==> config.mk <==
export PLATFORM = ihp-sg13g2
export DESIGN_NAME = sram_score_writer
export DESIGN_NICKNAME = d
export VERILOG_FILES = /design/src/rtl/sram_writer_pkg.sv /design/src/rtl/sram_write_cycle.sv /design/src/rtl/sram_score_writer.sv
export SDC_FILE = /design/constraint.sdc
export NUM_CORES = 1
export LEC_CHECK = 0
export ABC_CLOCK_PERIOD_IN_PS = 3100
export BUFFER_PORTS_ARGS = -buffer_cell sg13g2_buf_2
export CORE_ASPECT_RATIO = 0.6
export CORE_UTILIZATION = 36
export CTS_CLUSTER_SIZE = 7
export DETAILED_ROUTE_END_ITERATION = 12
export HOLD_SLACK_MARGIN = 0.08
export SYNTH_ARGS = -nofsm -noshare
export SYNTH_HDL_FRONTEND = slang
export SYNTH_HIERARCHICAL = 1
export SYNTH_SLANG_ARGS = --single-unit
==> constraint.sdc <==
create_clock -name clk -period 3.1 [get_ports clk]
set_input_delay 0.155 -clock clk [delete_from_list [all_inputs] [get_ports clk]]
set_output_delay 0.155 -clock clk [all_outputs]
set_load 0.01 [all_outputs]
==> src/rtl/sram_writer_pkg.sv <==
// Shared definitions for the SRAM score writer: score locations, bus timing
// defaults (common with the address listener) and the FSM state encodings.
package sram_writer_pkg;

    localparam int          NUM_DIGITS   = 6;
    localparam logic [12:0] BASE_ADDR    = 13'h1148;
    localparam logic [12:0] LAST_ADDR    = BASE_ADDR + 13'(NUM_DIGITS - 1);

    localparam int IDLE_CYCLES  = 8;
    localparam int SETUP_CYCLES = 2;
    localparam int PULSE_CYCLES = 4;
    localparam int HOLD_CYCLES  = 2;

    typedef enum logic [2:0] {
        ST_IDLE,
        ST_WAIT_BUS,
        ST_TURN_ON,
        ST_SETUP,
        ST_PULSE,
        ST_HOLD,
        ST_RELEASE,
        ST_DONE
    } state_t;

    typedef enum logic [1:0] {
        CYC_IDLE,
        CYC_SETUP,
        CYC_PULSE,
        CYC_HOLD
    } cyc_phase_t;

    function automatic logic is_bcd(input logic [23:0] s);
        logic ok;
        ok = 1'b1;
        for (int i = 0; i < NUM_DIGITS; i++) begin
            if (s[4*i +: 4] > 4'd9) ok = 1'b0;
        end
        return ok;
    endfunction

    // Digit 0 is the 100k digit (most significant nibble).
    function automatic logic [3:0] bcd_digit(input logic [23:0] s, input logic [2:0] idx);
        logic [3:0] d;
        case (idx)
            3'd0:    d = s[23:20];
            3'd1:    d = s[19:16];
            3'd2:    d = s[15:12];
            3'd3:    d = s[11:8];
            3'd4:    d = s[7:4];
            3'd5:    d = s[3:0];
            default: d = 4'h0;
        endcase
        return d;
    endfunction

endpackage

==> src/rtl/sram_write_cycle.sv <==
// One timed SRAM write: SETUP (CE low), PULSE (CE and write low), HOLD (both
// high, address/data kept). Chains straight into the next write when loaded.
module sram_write_cycle
    import sram_writer_pkg::*;
(
    input  logic        clk,
    input  logic        rstn,
    input  logic        latch,
    input  logic        load,
    input  logic [12:0] addr,
    input  logic [7:0]  data,
    output logic        phase_last,
    output logic        cycle_done,
    output logic [12:0] sram_address,
    output logic [7:0]  sram_data_out,
    output logic        n_ce,
    output logic        n_write
);

    cyc_phase_t phase, phase_nxt;
    logic [2:0] cnt;
    logic [2:0] phase_len;

    // NOTE: every signal written in always_comb gets a default first, so no
    // path through the case can leave it unassigned and infer a latch.
    always_comb begin
        phase_len = 3'd1;
        case (phase)
            CYC_SETUP: phase_len = 3'(SETUP_CYCLES);
            CYC_PULSE: phase_len = 3'(PULSE_CYCLES);
            CYC_HOLD:  phase_len = 3'(HOLD_CYCLES);
            default:   phase_len = 3'd1;
        endcase
    end

    assign phase_last = (cnt == phase_len - 3'd1);
    assign cycle_done = (phase == CYC_HOLD) && phase_last;

    always_comb begin
        phase_nxt = phase;
        case (phase)
            CYC_IDLE:  if (load) phase_nxt = CYC_SETUP;
            CYC_SETUP: if (phase_last) phase_nxt = CYC_PULSE;
            CYC_PULSE: if (phase_last) phase_nxt = CYC_HOLD;
            CYC_HOLD:  if (phase_last) phase_nxt = load ? CYC_SETUP : CYC_IDLE;
            default:   phase_nxt = CYC_IDLE;
        endcase
    end

    // NOTE: sequential state uses non-blocking assignments so every flop
    // samples pre-edge values regardless of statement order.
    always_ff @(posedge clk or negedge rstn) begin
        if (!rstn) begin
            phase         <= CYC_IDLE;
            cnt           <= 3'd0;
            sram_address  <= 13'd0;
            sram_data_out <= 8'd0;
            n_ce          <= 1'b1;
            n_write       <= 1'b1;
        end else begin
            phase <= phase_nxt;
            cnt   <= (phase_nxt != phase || phase == CYC_IDLE) ? 3'd0 : cnt + 3'd1;
            if (latch || load) begin
                sram_address  <= addr;
                sram_data_out <= data;
            end
            // Strobes follow the phase being entered, so they stay registered.
            n_ce    <= !(phase_nxt == CYC_SETUP || phase_nxt == CYC_PULSE);
            n_write <= !(phase_nxt == CYC_PULSE);
        end
    end

endmodule

==> src/rtl/sram_score_writer.sv <==
// Writes a 6-digit BCD score into SRAM 0x1148..0x114D: waits for an idle CPU
// bus, turns the transceivers to transmit, runs six write cycles, releases.
module sram_score_writer
    import sram_writer_pkg::*;
(
    input  logic        clk,
    input  logic        rstn,
    input  logic        start,
    input  logic [23:0] score,
    output logic        busy,
    output logic        done,
    output logic        err,
    input  logic        sram_n_ce1_in,
    output logic [12:0] sram_address,
    output logic [7:0]  sram_data_out,
    output logic        sram_n_ce1_out,
    output logic        sram_n_write_out,
    output logic        trans_tx_data,
    output logic        trans_tx_sram_address,
    output logic        trans_n_oe
);

    state_t      state, state_nxt;
    logic [3:0]  idle_cnt;
    logic [2:0]  digit_idx;
    logic [2:0]  sel_idx;
    logic [23:0] score_q;
    logic        trans_tx;
    logic        latch, load;
    logic        phase_last, cycle_done;
    logic        start_ok;
    logic        last_digit;
    logic [12:0] digit_addr;
    logic [7:0]  digit_data;

    assign start_ok   = start && is_bcd(score);
    assign last_digit = (digit_idx == 3'(NUM_DIGITS - 1));
    assign digit_addr = BASE_ADDR + {10'd0, sel_idx};
    assign digit_data = {4'h0, bcd_digit(score_q, sel_idx)};

    always_comb begin
        state_nxt = state;
        latch     = 1'b0;
        load      = 1'b0;
        sel_idx   = digit_idx;
        case (state)
            ST_IDLE:     if (start_ok) state_nxt = ST_WAIT_BUS;
            ST_WAIT_BUS: begin
                if (sram_n_ce1_in && idle_cnt == 4'(IDLE_CYCLES - 1)) begin
                    state_nxt = ST_TURN_ON;
                    latch     = 1'b1;
                end
            end
            ST_TURN_ON: begin
                state_nxt = ST_SETUP;
                load      = 1'b1;
            end
            ST_SETUP:    if (phase_last) state_nxt = ST_PULSE;
            ST_PULSE:    if (phase_last) state_nxt = ST_HOLD;
            ST_HOLD: begin
                if (cycle_done) begin
                    if (last_digit) begin
                        state_nxt = ST_RELEASE;
                    end else begin
                        // Next digit's address/data go out on the same edge CE drops.
                        state_nxt = ST_SETUP;
                        load      = 1'b1;
                        sel_idx   = digit_idx + 3'd1;
                    end
                end
            end
            ST_RELEASE:  state_nxt = ST_DONE;
            ST_DONE:     state_nxt = ST_IDLE;
            default:     state_nxt = ST_IDLE;
        endcase
    end

    always_ff @(posedge clk or negedge rstn) begin
        if (!rstn) begin
            state     <= ST_IDLE;
            idle_cnt  <= 4'd0;
            digit_idx <= 3'd0;
            score_q   <= 24'd0;
            busy      <= 1'b0;
            done      <= 1'b0;
            err       <= 1'b0;
            trans_tx  <= 1'b0;
        end else begin
            state    <= state_nxt;
            busy     <= (state_nxt != ST_IDLE);
            done     <= (state_nxt == ST_DONE);
            err      <= (state == ST_IDLE) && start && !is_bcd(score);
            trans_tx <= (state_nxt inside {ST_TURN_ON, ST_SETUP, ST_PULSE, ST_HOLD});
            idle_cnt <= (state == ST_WAIT_BUS && sram_n_ce1_in) ? idle_cnt + 4'd1 : 4'd0;
            if (state == ST_IDLE && start) score_q <= score;
            if (state == ST_IDLE)
                digit_idx <= 3'd0;
            else if (state == ST_HOLD && cycle_done && !last_digit)
                digit_idx <= digit_idx + 3'd1;
        end
    end

    assign trans_tx_data         = trans_tx;
    assign trans_tx_sram_address = trans_tx;
    assign trans_n_oe            = 1'b0;

    sram_write_cycle u_cycle (
        .clk          (clk),
        .rstn         (rstn),
        .latch        (latch),
        .load         (load),
        .addr         (digit_addr),
        .data         (digit_data),
        .phase_last   (phase_last),
        .cycle_done   (cycle_done),
        .sram_address (sram_address),
        .sram_data_out(sram_data_out),
        .n_ce         (sram_n_ce1_out),
        .n_write      (sram_n_write_out)
    );

endmodule

==> ihp-sg13g2_excerpts/config.mk <==
# From ihp-sg13g2/config.mk (excerpt)
# A value set with ?= is a default, which the design's own settings replace.
export DONT_USE_CELLS += \
sg13g2_lgcp_1 \
sg13g2_sighold \
sg13g2_slgcp_1 \
sg13g2_dfrbp_2
export CORE_MARGIN ?= 17.5
export PLACE_DENSITY ?= 0.65
export MIN_ROUTING_LAYER    ?= Metal2
export MAX_ROUTING_LAYER    ?= Metal5
==> ihp-sg13g2_excerpts/tech.lef <==
# From ihp-sg13g2/lef/sg13g2_tech.lef (excerpt)
LAYER Metal2
  TYPE ROUTING ;
  DIRECTION VERTICAL ;
  PITCH 0.48 ;
  WIDTH 0.20 ;
END Metal2
LAYER Metal3
  TYPE ROUTING ;
  DIRECTION HORIZONTAL ;
  PITCH 0.42 ;
  WIDTH 0.20 ;
END Metal3
LAYER Metal4
  TYPE ROUTING ;
  DIRECTION VERTICAL ;
  PITCH 0.48 ;
  WIDTH 0.20 ;
END Metal4
LAYER Metal5
  TYPE ROUTING ;
  DIRECTION HORIZONTAL ;
  PITCH 0.42 ;
  WIDTH 0.20 ;
END Metal5
# From ihp-sg13g2/lef/sg13g2_stdcell.lef (excerpt)
SITE CoreSite
  CLASS CORE ;
  SIZE 0.48 BY 3.78 ;
END CoreSite
==> ihp-sg13g2_excerpts/setRC.tcl <==
# From ihp-sg13g2/setRC.tcl (excerpt)
# Resistance in kohm and capacitance in pF, per um of wire. Final timing uses extracted values instead.
set_layer_rc -layer Metal2 -resistance 2.53519E-03 -capacitance 1.69121E-04
set_layer_rc -layer Metal3 -resistance 1.54329E-03 -capacitance 1.82832E-04
set_layer_rc -layer Metal4 -resistance 6.31424E-04 -capacitance 1.66454E-04
set_layer_rc -layer Metal5 -resistance 6.84051E-04 -capacitance 8.57431E-05
set_wire_rc -signal -resistance 2.07259E-03 -capacitance 1.73072E-04
set_wire_rc -clock -resistance 2.48603E-03 -capacitance 1.44812E-04
==> ihp-sg13g2_excerpts/cells.lib <==
/* Excerpt of the cell library that the flow read, with its values unchanged. It holds, for a
   selection of cell families, the type with the most total area after synthesis of the first run.
   Some cells of the worst setup path after synthesis of the first run are included. Some of that
   path's arcs have their delay table, with only the index points near the path's slews and loads.
   Where several tables fit an arc's edges, the slowest sets its delay; tables that set no delay on
   this path are left out. Everything else is left out. */
/* ihp-sg13g2/lib/sg13g2_stdcell_typ_1p20V_25C.lib */
library (sg13g2_stdcell_typ_1p20V_25C) {
  delay_model : table_lookup;
  capacitive_load_unit (1,pf);
  leakage_power_unit : "1pW";
  time_unit : "1ns";
  voltage_unit : "1V";
  input_threshold_pct_fall : 50;
  input_threshold_pct_rise : 50;
  nom_temperature : 25;
  nom_voltage : 1.2;
  output_threshold_pct_fall : 50;
  output_threshold_pct_rise : 50;
  slew_lower_threshold_pct_fall : 20;
  slew_lower_threshold_pct_rise : 20;
  slew_upper_threshold_pct_fall : 80;
  slew_upper_threshold_pct_rise : 80;
  operating_conditions (sg13g2_stdcell_typ_1p20V_25C) {
    process : 1;
    temperature : 25;
    voltage : 1.2;
  }
  lu_table_template (TIMING_DELAY_7x7ds1) {
    variable_1 : input_net_transition;
    variable_2 : total_output_net_capacitance;
  }
  cell (sg13g2_a22oi_1) {
    area : 10.8486;
    pin (Y) {
      direction : "output";
      function : "!((A1*A2)+(B1*B2))";
      timing () {
        related_pin : "A1";
        timing_sense : negative_unate;
        timing_type : combinational;
        when : "(A2 * B1)";
        cell_fall (TIMING_DELAY_7x7ds1) {
          index_1 ("0.0186, 0.0966");
          index_2 ("0.001, 0.0234");
          values ( \
            "0.0444888, 0.13967", \
            "0.0760862, 0.181709" \
          );
        }
      }
    }
    pin (A1) {
      direction : "input";
      capacitance : 0.00310361;
    }
    pin (A2) {
      direction : "input";
      capacitance : 0.00309569;
    }
    pin (B1) {
      direction : "input";
      capacitance : 0.00303787;
    }
    pin (B2) {
      direction : "input";
      capacitance : 0.00301539;
    }
  }
  cell (sg13g2_and2_2) {
    area : 10.8864;
    pin (X) {
      direction : "output";
      function : "(A*B)";
      timing () {
        related_pin : "B";
        timing_sense : positive_unate;
        timing_type : combinational;
        cell_rise (TIMING_DELAY_7x7ds1) {
          index_1 ("0.0186, 0.0966");
          index_2 ("0.001, 0.0468");
          values ( \
            "0.0863817, 0.164218", \
            "0.119986, 0.198528" \
          );
        }
      }
    }
    pin (A) {
      direction : "input";
      capacitance : 0.00253864;
    }
    pin (B) {
      direction : "input";
      capacitance : 0.00255322;
    }
  }
  cell (sg13g2_buf_8) {
    area : 23.5872;
    cell_leakage_power : 692.69;
    pin (X) {
      direction : "output";
      function : "A";
      timing () {
        related_pin : "A";
        timing_sense : positive_unate;
        timing_type : combinational;
        cell_fall (TIMING_DELAY_7x7ds1) {
          index_1 ("0.0186, 0.0966");
          index_2 ("0.001, 0.1872");
          values ( \
            "0.0630408, 0.128584", \
            "0.100198, 0.166951" \
          );
        }
      }
    }
    pin (A) {
      direction : "input";
      capacitance : 0.00856578;
    }
  }
  cell (sg13g2_dfrbpq_1) {
    area : 48.9888;
    cell_leakage_power : 510.516;
    pin (Q) {
      direction : "output";
      function : "IQ";
      timing () {
        related_pin : "CLK";
        timing_sense : non_unate;
        timing_type : rising_edge;
        cell_rise (TIMING_DELAY_7x7ds1) {
          index_1 ("0.0186, 0.0966, 0.174");
          index_2 ("0.001, 0.0234, 0.039");
          values ( \
            "0.156312, 0.221556, 0.264872", \
            "0.193883, 0.259702, 0.303134", \
            "0.219552, 0.28525, 0.328671" \
          );
        }
      }
    }
    pin (CLK) {
      direction : "input";
      capacitance : 0.00276968;
    }
    pin (D) {
      direction : "input";
      capacitance : 0.00141962;
    }
    pin (RESET_B) {
      direction : "input";
      capacitance : 0.00508666;
    }
    ff (IQ,IQN) {
      clear : "RESET_B'";
      clocked_on : "CLK";
      next_state : "D";
    }
  }
  cell (sg13g2_inv_1) {
    area : 5.4432;
    pin (Y) {
      direction : "output";
      function : "!(A)";
      timing () {
        related_pin : "A";
        timing_sense : negative_unate;
        timing_type : combinational;
        cell_fall (TIMING_DELAY_7x7ds1) {
          index_1 ("0.0186, 0.0966, 0.174");
          index_2 ("0.001, 0.0234");
          values ( \
            "0.0198838, 0.0721482", \
            "0.0396842, 0.11785", \
            "0.0504068, 0.151895" \
          );
        }
      }
    }
    pin (A) {
      direction : "input";
      capacitance : 0.00286745;
    }
  }
  cell (sg13g2_mux2_1) {
    area : 18.144;
    cell_leakage_power : 246.339;
    pin (X) {
      direction : "output";
      function : "(!S*A0)+(S*A1)";
      timing () {
        related_pin : "S";
        timing_sense : negative_unate;
        timing_type : combinational;
        when : "(A0 * !A1)";
        cell_rise (TIMING_DELAY_7x7ds1) {
          index_1 ("0.0186, 0.0966");
          index_2 ("0.001, 0.0234, 0.039");
          values ( \
            "0.115562, 0.184804, 0.228487", \
            "0.148863, 0.218209, 0.261906" \
          );
        }
      }
    }
    pin (A0) {
      direction : "input";
      capacitance : 0.00278055;
    }
    pin (A1) {
      direction : "input";
      capacitance : 0.00288461;
    }
    pin (S) {
      direction : "input";
      capacitance : 0.00505031;
    }
  }
  cell (sg13g2_nor2_2) {
    area : 10.8864;
    pin (Y) {
      direction : "output";
      function : "!(A+B)";
      timing () {
        related_pin : "A";
        timing_sense : negative_unate;
        timing_type : combinational;
        cell_fall (TIMING_DELAY_7x7ds1) {
          index_1 ("0.0186, 0.0966");
          index_2 ("0.001, 0.0234");
          values ( \
            "0.0236448, 0.0508169", \
            "0.0488899, 0.091966" \
          );
        }
      }
    }
    pin (A) {
      direction : "input";
      capacitance : 0.00580332;
    }
    pin (B) {
      direction : "input";
      capacitance : 0.00560432;
    }
  }
  cell (sg13g2_o21ai_1) {
    area : 9.072;
    cell_leakage_power : 126.64;
    pin (Y) {
      direction : "output";
      function : "!((A1+A2)*B1)";
    }
    pin (A1) {
      direction : "input";
      capacitance : 0.00337155;
    }
    pin (A2) {
      direction : "input";
      capacitance : 0.0033406;
    }
    pin (B1) {
      direction : "input";
      capacitance : 0.00320963;
    }
  }
}
* Use of the excerpt's cells after synthesis of the first run *
cells by type
  library cell      count  area (sq um)
  dfrbpq_1          66     3233.3
  mux2_1            56     1016.1
  o21ai_1           21     190.5
  buf_8             6      141.5
  inv_1             14     76.2
  a22oi_1           7      75.9
  nor2_2            2      21.8
  and2_2            1      10.9
  other types (30)  132    1322.7
  all cells         305    6088.9

* Cell delays on the worst setup path before layout of the first run *
Ideal clock, no wire load.

start of the path
  path kind = register to register
  clock arrival at the launching flip-flop = 0.0000 ns

arc by arc
  library cell  arc       edges         input transition (ns)  fanout  output load (pF)  cell delay (ns)  arrival at the output (ns)
  dfrbpq_1      CLK -> Q  rise -> rise  0.0000                 7       0.0212            0.2060           0.2060
  inv_1         A -> Y    rise -> fall  0.0947                 4       0.0154            0.0892           0.2953
  nor3_2        A -> Y    fall -> rise  0.0659                 3       0.0106            0.1280           0.4233
  and2_1        B -> X    rise -> rise  0.1070                 3       0.0085            0.1278           0.5511
  and2_1        A -> X    rise -> rise  0.0491                 1       0.0087            0.1027           0.6538
  buf_8         A -> X    rise -> rise  0.0492                 7       0.0273            0.0811           0.7349
  and2_2        B -> X    rise -> rise  0.0284                 3       0.0148            0.1140           0.8489
  buf_8         A -> X    rise -> rise  0.0526                 10      0.0339            0.0853           0.9342
  a22oi_1       A1 -> Y   rise -> fall  0.0317                 1       0.0028            0.0577           0.9918
  inv_1         A -> Y    fall -> rise  0.0511                 4       0.0147            0.0739           1.0657
  nor2_2        A -> Y    rise -> fall  0.0717                 3       0.0218            0.0762           1.1419
  buf_8         A -> X    fall -> fall  0.0546                 10      0.0500            0.0976           1.2395
  mux2_1        S -> X    fall -> rise  0.0351                 1       0.0014            0.1239           1.3634

end of the path
  data arrival time = 1.3634 ns
  required time = 2.9818 ns
  setup slack = 1.6184 ns

==> metrics, run 1 <==
Seq/Total Area, Yosys=0.531; H-tree Lvls=4; Synth area leader=dfrbpq_1; DRT Pass-1 Iters=6; Metal4 Use GR=0; Final nets=453; Die H=136 um; global-route wire length before repair=17.8 mm; crit-path max FO=8; DRT antenna net count=0; Reg2Reg Launch Point=u_cycle/phase[0]$_DFF_PN0_; CP Cell Sequence=inv_1, nor3_2, and2_1, and2_1, and2_2, a22oi_1, inv_1, nor2_2, buf_1, mux2_1; outcome=finished with violations; gr usage total=0.0592; initial antenna violation count=0; number of global-route vias before repair=2804; root buf cell=buf_8; cts bufs inserted=17; WS Path Type=register to register; die area=0.0275 mm^2; largest net degree at the start of global routing=17; starting density of the core=0.370; Synthesis Warnings=4; Netlist cell types=38; port buffer count=55; Power Total=0.00230 W; R2R depth=10; Hold Crit Start=sram_n_ce1_in; row cnt=26; Worst Setup Start Kind=register; final worst slack=1240 ps; Hold Worst Slack=104 ps; RSZ-0062 raised after global routing=no; Crit-path slowest cell=dfrbpq_1; hold path endpoint=idle_cnt[0]$_DFF_PN0_; fin. max-slew vios=0; Crit path buffers/inverters=3; GR Layer Usage Metal2=0.128; Max VDD drop=0.00215 V; Clock Path Buffers=2; Mapped Area=0.00609 mm^2; Final HPWL DP=8.75 mm; delay-heaviest family, CP=simple AND/OR/NAND/NOR gates; post-synthesis cell count=305; # setup viols final=0; Diodes inserted=0; Taps Inserted=0; vias per cell=5.86; core area=0.0165 mm^2; Placer Congestion=0.532; main area contributors after synthesis=dfrbpq_1 53%, mux2_1 17%, o21ai_1 3.1%, buf_8 2.3%, nor2_1 2.1%; Clock Skews=6.34 ps; worst min path class=input port to register; slowest cell delay on critical path=240 ps; violated checks=fanout limit; DRC Markers=0; fraction of layout cells with a size suffix above 1=0.192; Final period util=0.600; Reg clk slew, reported paths=30 ps; crit path DAT=2040 ps; pre-CTS setup slack=1260 ps; max-fanout violation count=1; max cap viols=0; chip width=203 um; area delta synth->final=29.0%; final-report hold violation count=0; Leak=594 nW; via count=2563; top cell type's share of synthesized area=0.531; post-layout min period=1860 ps; Slew HR=0.864; reg2reg setup slack=1240 ps; Congestion Overflow GR=0; Avg Inst Size Synth=20.0 um^2; TNS Setup=0 ps; worst skew pair latency=300 ps; CTS sink cnt=66; reg-to-reg endpoint=u_cycle/sram_address[6]$_DFFE_PN0P_; Synth Register Bits=66; layer with the highest usage=Metal2; crit end category=register; Post-Route WL=11.6 mm; Avg WL per Cell=26.5 um; Peak Freq=538 MHz; fin util=0.477; CTS tree=done; Slew @ Worst Pin=340 ps; Req. time, crit path=3280 ps; PD cells=293 mW/mm^2; Metal3 Resource Use GR=0.110; Hold Path Depth=3; Iter 0 DRT Violations=161; Ports=57
## routing by layer
layer	wire length [um]	vias to the layer above
Metal5	0	-
Metal4	155	0
Metal3	6150	46
Metal2	5260	1153
Metal1	-	1364
## report_power, final
part           switching [W]  total (W)  internal [W]
clock               0.000321    0.00111      0.000785
combinational      0.0000229  0.0000513     0.0000283
sequential                 0    0.00114       0.00114
## worst register-to-register path, delay by kind of cell (launching register included)
kind                   cells  stage delay [ps]
multiplexers               1              170
AO/OA/AOI/OAI              1               90
AND/OR/NAND/NOR            5              790
flip-flops                 1              240
buffers and inverters      3              440
## synthesized netlist by cell type
library cell  instances
nand2_1              10
and2_1               11
a21oi_1               7
nand4_1               9
buf_2                 5
buf_1                 4
nand2b_1              3
nand3b_1              3
tiehi                 1
xor2_1                1
mux2_1               56
buf_4                 2
a22oi_1               7
a21o_1                5
nor2b_2               1
or2_1                 2
or3_1                 1
dfrbpq_1             66
or4_1                 1
nand3_1               9
xnor2_1               4
nor2_2                2
and3_1                3
nor2b_1               8
nor3_1                7
nor4_1                2
nand2_2               2
mux2_2                1
nand2b_2              2
a21oi_2               2
and2_2                1
inv_1                14
buf_8                 6
nor2_1               18
tielo                 1
nor3_2                1
a221oi_1              6
o21ai_1              21
## final cells by class
type | count | area, um^2
Fill cell | 948 | 8610
Sequential cell | 66 | 3230
Multi-Input combinational cell | 206 | 2520
Timing Repair Buffer | 105 | 1090
Clock buffer | 17 | 749
Tie cell | 15 | 109
Clock inverter | 14 | 76.2
Inverter | 14 | 76.2
## repair_timing
| item | 4_1_cts | 5_1_grt |
|---|---|---|
| endpoints found under the hold margin | 25 | 0 |
| gates resized for setup | 0 | 0 |
| hold buffers | 25 | 0 |
| setup buffers | 0 | 0 |
## flip-flops by register name, summed over array words and instances, names as in the netlist
name / count
score_q: 24
trans_tx_data: 1
idle_cnt: 4
u_cycle/sram_data_out: 8
u_cycle/sram_address: 13
u_cycle/cnt: 3
err: 1
done: 1
u_cycle/n_write: 1
busy: 1
u_cycle/n_ce: 1
digit_idx: 3
state: 3
u_cycle/phase: 2
## layout by cell type (no fill, tap or decap), types with 2 or more instances in the layout
master         netlist  layout
nor3_1               7       7
tiehi                1       4
nand4_1              9       9
nor2_1              18      18
and2_1              11      11
nand2b_2             2       2
and3_1               3       3
nor2b_1              8       8
nand2b_1             3       3
xnor2_1              4       4
mux2_1              56      56
dlygate4sd3_1        0      25
a21o_1               5       5
a22oi_1              7       7
or2_1                2       2
nand3b_1             3       3
nor2_2               2       2
a221oi_1             6       6
tielo                1      11
a21oi_1              7       7
nand2_1             10      10
buf_1                4      25
buf_16               0      16
nand2_2              2       2
buf_2                5      55
nand3_1              9       9
inv_1               14      28
nor4_1               2       2
dfrbpq_1            66      66
o21ai_1             21      21
a21oi_2              2       2
## logic make-up after synthesis
| group | Yosys count | synth area share |
|---|---|---|
| XOR/XNOR | 5 | 0.0119 |
| AO/OA/AOI/OAI | 48 | 0.0837 |
| AND/OR/NAND/NOR | 96 | 0.148 |
| multiplexers | 57 | 0.170 |
| other | 2 | 0.00238 |
| buffers and inverters | 31 | 0.0527 |
| flip-flops | 66 | 0.531 |
## stage by stage
stage | instances | cell area, um^2
2_1_floorplan | 318 | 6180
3_3_place_gp | 381 | 6620
3_5_place_dp | 381 | 6620
4_1_cts | 437 | 7850
5_1_grt | 437 | 7850
6_report | 437 | 7850
## how the worst max path moves through the flow
stage / from / endpoint / slack (ps) / cells past startpoint
floorplan: u_cycle/phase[0]$_DFF_PN0_ / u_cycle/sram_address[0]$_DFFE_PN0P_ / 1620 / 12
global placement: u_cycle/phase[0]$_DFF_PN0_ / u_cycle/sram_data_out[2]$_DFFE_PN0P_ / 1360 / 10
detailed placement: u_cycle/phase[0]$_DFF_PN0_ / u_cycle/sram_address[6]$_DFFE_PN0P_ / 1260 / 10
CTS: u_cycle/phase[0]$_DFF_PN0_ / u_cycle/sram_data_out[3]$_DFFE_PN0P_ / 1240 / 10
global route: u_cycle/phase[0]$_DFF_PN0_ / u_cycle/sram_data_out[2]$_DFFE_PN0P_ / 1090 / 10
finish: u_cycle/phase[0]$_DFF_PN0_ / u_cycle/sram_address[6]$_DFFE_PN0P_ / 1240 / 10
No activity file was read; power rests on OpenSTA's default activity.
==> inputs of run 2 (changes only) <==
ABC_AREA = 1   (was default)
ABC_CLOCK_PERIOD_IN_PS = 1700   (was 3100)
clock period = 1.7 ns   (was 3.1 ns; I/O delays follow)
==> metrics, run 2 <==
top post-synthesis cells by count=66 x dfrbpq_1, 45 x mux2_1, 39 x nand2_1, 24 x nand3_1, 23 x inv_1; Final nets=480; worst min path class=input port to register; max-fanout violation count=1; crit end category=register; final-report hold violation count=0; Slew @ Worst Pin=289 ps; vias per cell=5.41; largest registers=score_q x24, u_cycle/sram_address x13, u_cycle/sram_data_out x8; DRT antenna net count=0; crit-path max FO=5; Ports=57; Clock Skews=7.35 ps; Mapped Area=0.00561 mm^2; top cell type's share of synthesized area=0.576; Filler cells=825; # setup viols final=11; R2R depth=18; global-route wire length before repair=17.4 mm; row cnt=25; Hold Path Depth=3; area delta synth->final=40.9%; root buf cell=buf_8; largest net degree at the start of global routing=17; Req. time, crit path=1870 ps; Avg Inst Size Synth=19.1 um^2; outcome=finished with violations; core area=0.0152 mm^2; Slew HR=0.885; Final HPWL DP=8.30 mm; port buffer count=55; Placer Congestion=0.502; main area contributors after synthesis=dfrbpq_1 58%, mux2_1 15%, nand2_1 5.0%, nand3_1 3.9%, nor2_1 2.3%; pre-CTS setup slack=-144 ps; Final Instance Area=0.00791 mm^2; fraction of layout cells with a size suffix above 1=0.256; Seq/Total Area, Yosys=0.576; starting density of the core=0.369; most common cell in the synthesized netlist=dfrbpq_1; via count=2508; Power Total=0.00691 W; gr usage total=0.0599; max cap viols=0; Post-Route WL=11.3 mm; Synthesis Warnings=4; Primary FF master, synth=dfrbpq_1; Leak=524 nW; Congestion Overflow GR=0; Synth area leader=dfrbpq_1; crit path DAT=1960 ps; Die H=132 um; PD cells=874 mW/mm^2; Reg clk slew, reported paths=30 ps; Synth Register Bits=66; commonest non-fill, non-tap cell in the layout=dfrbpq_1; Largest register FFs=24; violated checks=fanout limit, setup timing; DR WL Metal3=5.82 mm; register with the most flip-flops=score_q; Metal2 Wirelength=5.35 mm; worst skew pair latency=300 ps; placed inst area=0.00635 mm^2; multi-input logic area=0.00220 mm^2; cts bufs inserted=17; final worst slack=-92.9 ps; fin. max-slew vios=0; Final period util=1.05; FF+latch area=0.00324 mm^2; Worst Setup Start Kind=register; Peak Freq=558 MHz; Iter 0 DRT Violations=125; CTS tree=done; WS Path Type=register to register; Netlist cell types=27; DRC Markers=0; H-tree Lvls=4; DRT Pass-1 Iters=4; Diodes inserted=0; RSZ-0062 raised after global routing=yes; Clock Path Buffers=2; chip width=196 um; Max VDD drop=0.0272 V; CTS sink cnt=66; Avg WL per Cell=24.3 um; initial antenna violation count=0; post-synthesis cell count=294; DR WL Metal4=94 um; post-layout min period=1790 ps; number of global-route vias before repair=2751; Taps Inserted=0; die area=0.0258 mm^2; most frequent cells in the layout=63 x dfrbpq_1, 59 x buf_2, 45 x mux2_1, 44 x buf_1, 34 x inv_1
[run 2: report_power, final]
| part | switching (W) | internal [W] |
|---|---|---|
| logic | 0.000750 | 0.000880 |
| registers | 0.000250 | 0.00302 |
| clock network | 0.000585 | 0.00143 |
[run 2: metal layers]
metal   share of wire  track usage
Metal2           0.48        0.130
Metal3           0.52        0.111
Metal5              0            0
Metal4         0.0083            0
[run 2: worst paths after layout]
kind	end	slack [ps]	from
setup reg to reg	u_cycle/sram_data_out[1]$_DFFE_PN0P_	-90	u_cycle/phase[0]$_DFF_PN0_
hold / removal	err$_DFF_PN0_	130	start
hold reg to reg	idle_cnt[0]$_DFF_PN0_	260	idle_cnt[0]$_DFF_PN0_
max in group asynchronous	u_cycle/phase[1]$_DFF_PN0_	760	rstn
min in group asynchronous	score_q[22]$_DFFE_PN0P_	390	rstn
setup / recovery	u_cycle/sram_data_out[1]$_DFFE_PN0P_	-90	u_cycle/phase[0]$_DFF_PN0_
[run 2: cells by family after synthesis]
group | after synthesis | share of synthesized area
simple gates | 127 | 0.196
flops | 66 | 0.576
mux | 45 | 0.145
buf+inv | 32 | 0.0404
compound gates | 18 | 0.0291
xor+xnor | 4 | 0.0103
other cells | 2 | 0.00259
[run 2: critical path, stage by stage (launching register included)]
cell and delay [ps]:
dfrbpq_2 200, buf_1 80, nor3_2 40, nor2b_2 80, nand2_2 80, nand2_2 40, nand3_1 90, nor2b_1 100
inv_1 70, nor3_2 170, nand3_1 120, nand2_2 80, nor2_2 60, buf_2 90, nand3_1 50, nand2_2 60
nor2b_1 60, nand2_1 60, mux2_1 120
[run 2: timing repair]
action | in CTS | in global routing
setup endpoints to repair | 21 | 26
resized for setup | 14 | 18
hold buffers | 26 | 0
pin swaps | 14 | 20
hold endpoints to repair | 31 | 0
setup buffers | 12 | 9
[run 2: cell type report]
cell class                      instances  area share
Multi-Input combinational cell        194       0.278
Inverter                               24      0.0174
Sequential cell                        66       0.409
Timing Repair Buffer                  134       0.177
Clock inverter                         14     0.00964
Clock buffer                           17      0.0947
Tie cell                               15      0.0138
[run 2: per-stage QoR]
step / cells / hold WS [ps] / util / TNS (ps)
after detailed placement: 386 / 260 / 0.418 / -1960
after global routing: 464 / 142 / 0.520 / -3600
after CTS: 455 / 125 / 0.510 / -41.3
after global placement: 386 / 256 / 0.418 / -143
final: 464 / 128 / 0.520 / -467
after floorplan: 307 / 182 / - / 0
==> inputs of run 3 (changes only) <==
ABC_CLOCK_PERIOD_IN_PS = 1600   (was 1700)
CELL_PAD_IN_SITES_DETAIL_PLACEMENT = 1   (was default)
CELL_PAD_IN_SITES_GLOBAL_PLACEMENT = 2   (was default)
CORE_UTILIZATION = 35   (was 36)
PLACE_DENSITY_LB_ADDON = 0.1   (was default)
clock period = 1.6 ns   (was 1.7 ns; I/O delays follow)
==> metrics, run 3 (same netlist as run 2, synthesis figures left out) <==
DR WL Metal4=368 um; number of global-route vias before repair=3100; register with the most flip-flops=score_q; fin. max-slew vios=0; fraction of layout cells with a size suffix above 1=0.305; WS Path Type=register to register; Reg2Reg Launch Point=u_cycle/phase[1]$_DFF_PN0_; global-route wire length before repair=21.0 mm; Clock Skews=7.78 ps; final-report hold violation count=0; CTS sink cnt=66; area delta synth->final=52.4%; Crit-path slowest cell=dfrbpq_2; Final nets=538; via count=2793; worst skew pair latency=300 ps; DR WL Metal3=6.88 mm; Post-Route WL=13.7 mm; slowest cell delay on critical path=190 ps; hold path endpoint=idle_cnt[0]$_DFF_PN0_; TNS Setup=-6940 ps; Final period util=1.24; PD cells=924 mW/mm^2; Hold Path Depth=1; Diodes inserted=0; Die H=133 um; Worst Setup Start Kind=register; fin util=0.554; vias per cell=5.35; Clock Path Buffers=2; crit-path max FO=8; chip width=198 um; row cnt=25; Largest register FFs=24; Placer Congestion=0.490; CTS tree=done; DRT antenna net count=0; Power Total=0.00790 W; port buffer count=55; # setup viols final=28; Reg clk slew, reported paths=30 ps; Req. time, crit path=1780 ps; CP Cell Sequence=nor2_2, nor2_2, buf_2, nor2_2, nand2_2, nand2_2, nand3_1, nor2b_2, buf_2, nand2_2, buf_1, nand2b_1, nand2_2, buf_1, nor2_2, nand3_1, nand2_2, nor2_2, nand2_2, mux2_1; reg2reg setup slack=-390 ps; most frequent cells in the layout=82 x buf_1, 75 x buf_2, 63 x dfrbpq_1, 45 x mux2_1, 32 x inv_1; violated checks=fanout limit, setup timing; cts bufs inserted=17; Iter 0 DRT Violations=151; die area=0.0264 mm^2; root buf cell=buf_8; Avg WL per Cell=26.3 um; Slew HR=0.871; outcome=finished with violations; Peak Freq=503 MHz; DRT Pass-1 Iters=4; R2R depth=20; Congestion Overflow GR=0; most frequent CP cell=nand2_2; Metal2 Wirelength=6.48 mm; initial antenna violation count=0; max cap viols=0; gr usage total=0.0738; Leak=453 nW; max-fanout violation count=1; Taps Inserted=0; final worst slack=-389 ps; Slew @ Worst Pin=324 ps; Hold Crit Start=idle_cnt[0]$_DFF_PN0_; reg-to-reg endpoint=u_cycle/sram_data_out[0]$_DFFE_PN0P_; Ports=57; post-layout min period=1990 ps; Max VDD drop=0.00993 V; crit end category=register; crit path DAT=2170 ps; DRC Markers=0; Hold Worst Slack=273 ps; pre-CTS setup slack=-262 ps; H-tree Lvls=4; core area=0.0154 mm^2; worst min path class=register to register; starting density of the core=0.364; commonest non-fill, non-tap cell in the layout=buf_1; largest net degree at the start of global routing=17; largest registers=score_q x24, u_cycle/sram_address x13, u_cycle/sram_data_out x8; RSZ-0062 raised after global routing=yes; Final HPWL DP=9.37 mm
[run 3: stage by stage]
stage	std cells	instance area, um^2
3_3_place_gp	407	6550
2_1_floorplan	307	5710
5_1_grt	522	8550
3_5_place_dp	407	6550
6_report	522	8550
4_1_cts	525	8370
[run 3: where the power goes]
part	switching [W]	internal [W]
clock	0.000618	0.00152
sequential	0.000276	0.00320
combinational	0.00104	0.00123
[run 3: worst max path at each step]
stage / startpoint / endpoint / slack, ps / cells past startpoint
3_5_place_dp: u_cycle/phase[0]$_DFF_PN0_ / u_cycle/sram_data_out[0]$_DFFE_PN0P_ / -260 / 18
3_3_place_gp: u_cycle/cnt[0]$_DFF_PN0_ / u_cycle/sram_data_out[1]$_DFFE_PN0P_ / -130 / 18
2_1_floorplan: u_cycle/phase[1]$_DFF_PN0_ / u_cycle/sram_data_out[2]$_DFFE_PN0P_ / -40 / 17
5_1_grt: u_cycle/phase[1]$_DFF_PN0_ / u_cycle/sram_data_out[0]$_DFFE_PN0P_ / -530 / 20
6_report: u_cycle/phase[1]$_DFF_PN0_ / u_cycle/sram_data_out[0]$_DFFE_PN0P_ / -390 / 20
4_1_cts: u_cycle/phase[0]$_DFF_PN0_ / u_cycle/sram_data_out[0]$_DFFE_PN0P_ / -190 / 19
[run 3: repair_timing]
| action | CTS | global route |
|---|---|---|
| endpoints found under the setup margin | 22 | 34 |
| gates resized for setup | 15 | 52 |
| setup buffers | 63 | 25 |
| hold endpoints to repair | 31 | 1 |
| pin swaps | 16 | 26 |
| hold buffers | 26 | 1 |
[run 3: area by class of cell]
type / count / area, um^2
clock buffers: 17 / 749
clock inverters: 14 / 76.2
fillers: 997 / 6870
inverters: 24 / 149
multi-input cells: 194 / 2290
flip-flops and latches: 66 / 3240
tie cells: 15 / 109
repair buffers: 192 / 1940
[run 3: per-layer routing]
layer   global-route usage  part of all wire
Metal5                   0                 0
Metal4             0.00425             0.027
Metal3               0.130              0.50
Metal2               0.164              0.47
[run 3: critical path, delay by kind of cell (launching register included)]
| family | cells | cell delay (ps) |
|---|---|---|
| multiplexers | 1 | 90 |
| AND/OR/NAND/NOR | 15 | 1220 |
| flip-flops | 1 | 190 |
| buffers and inverters | 4 | 370 |
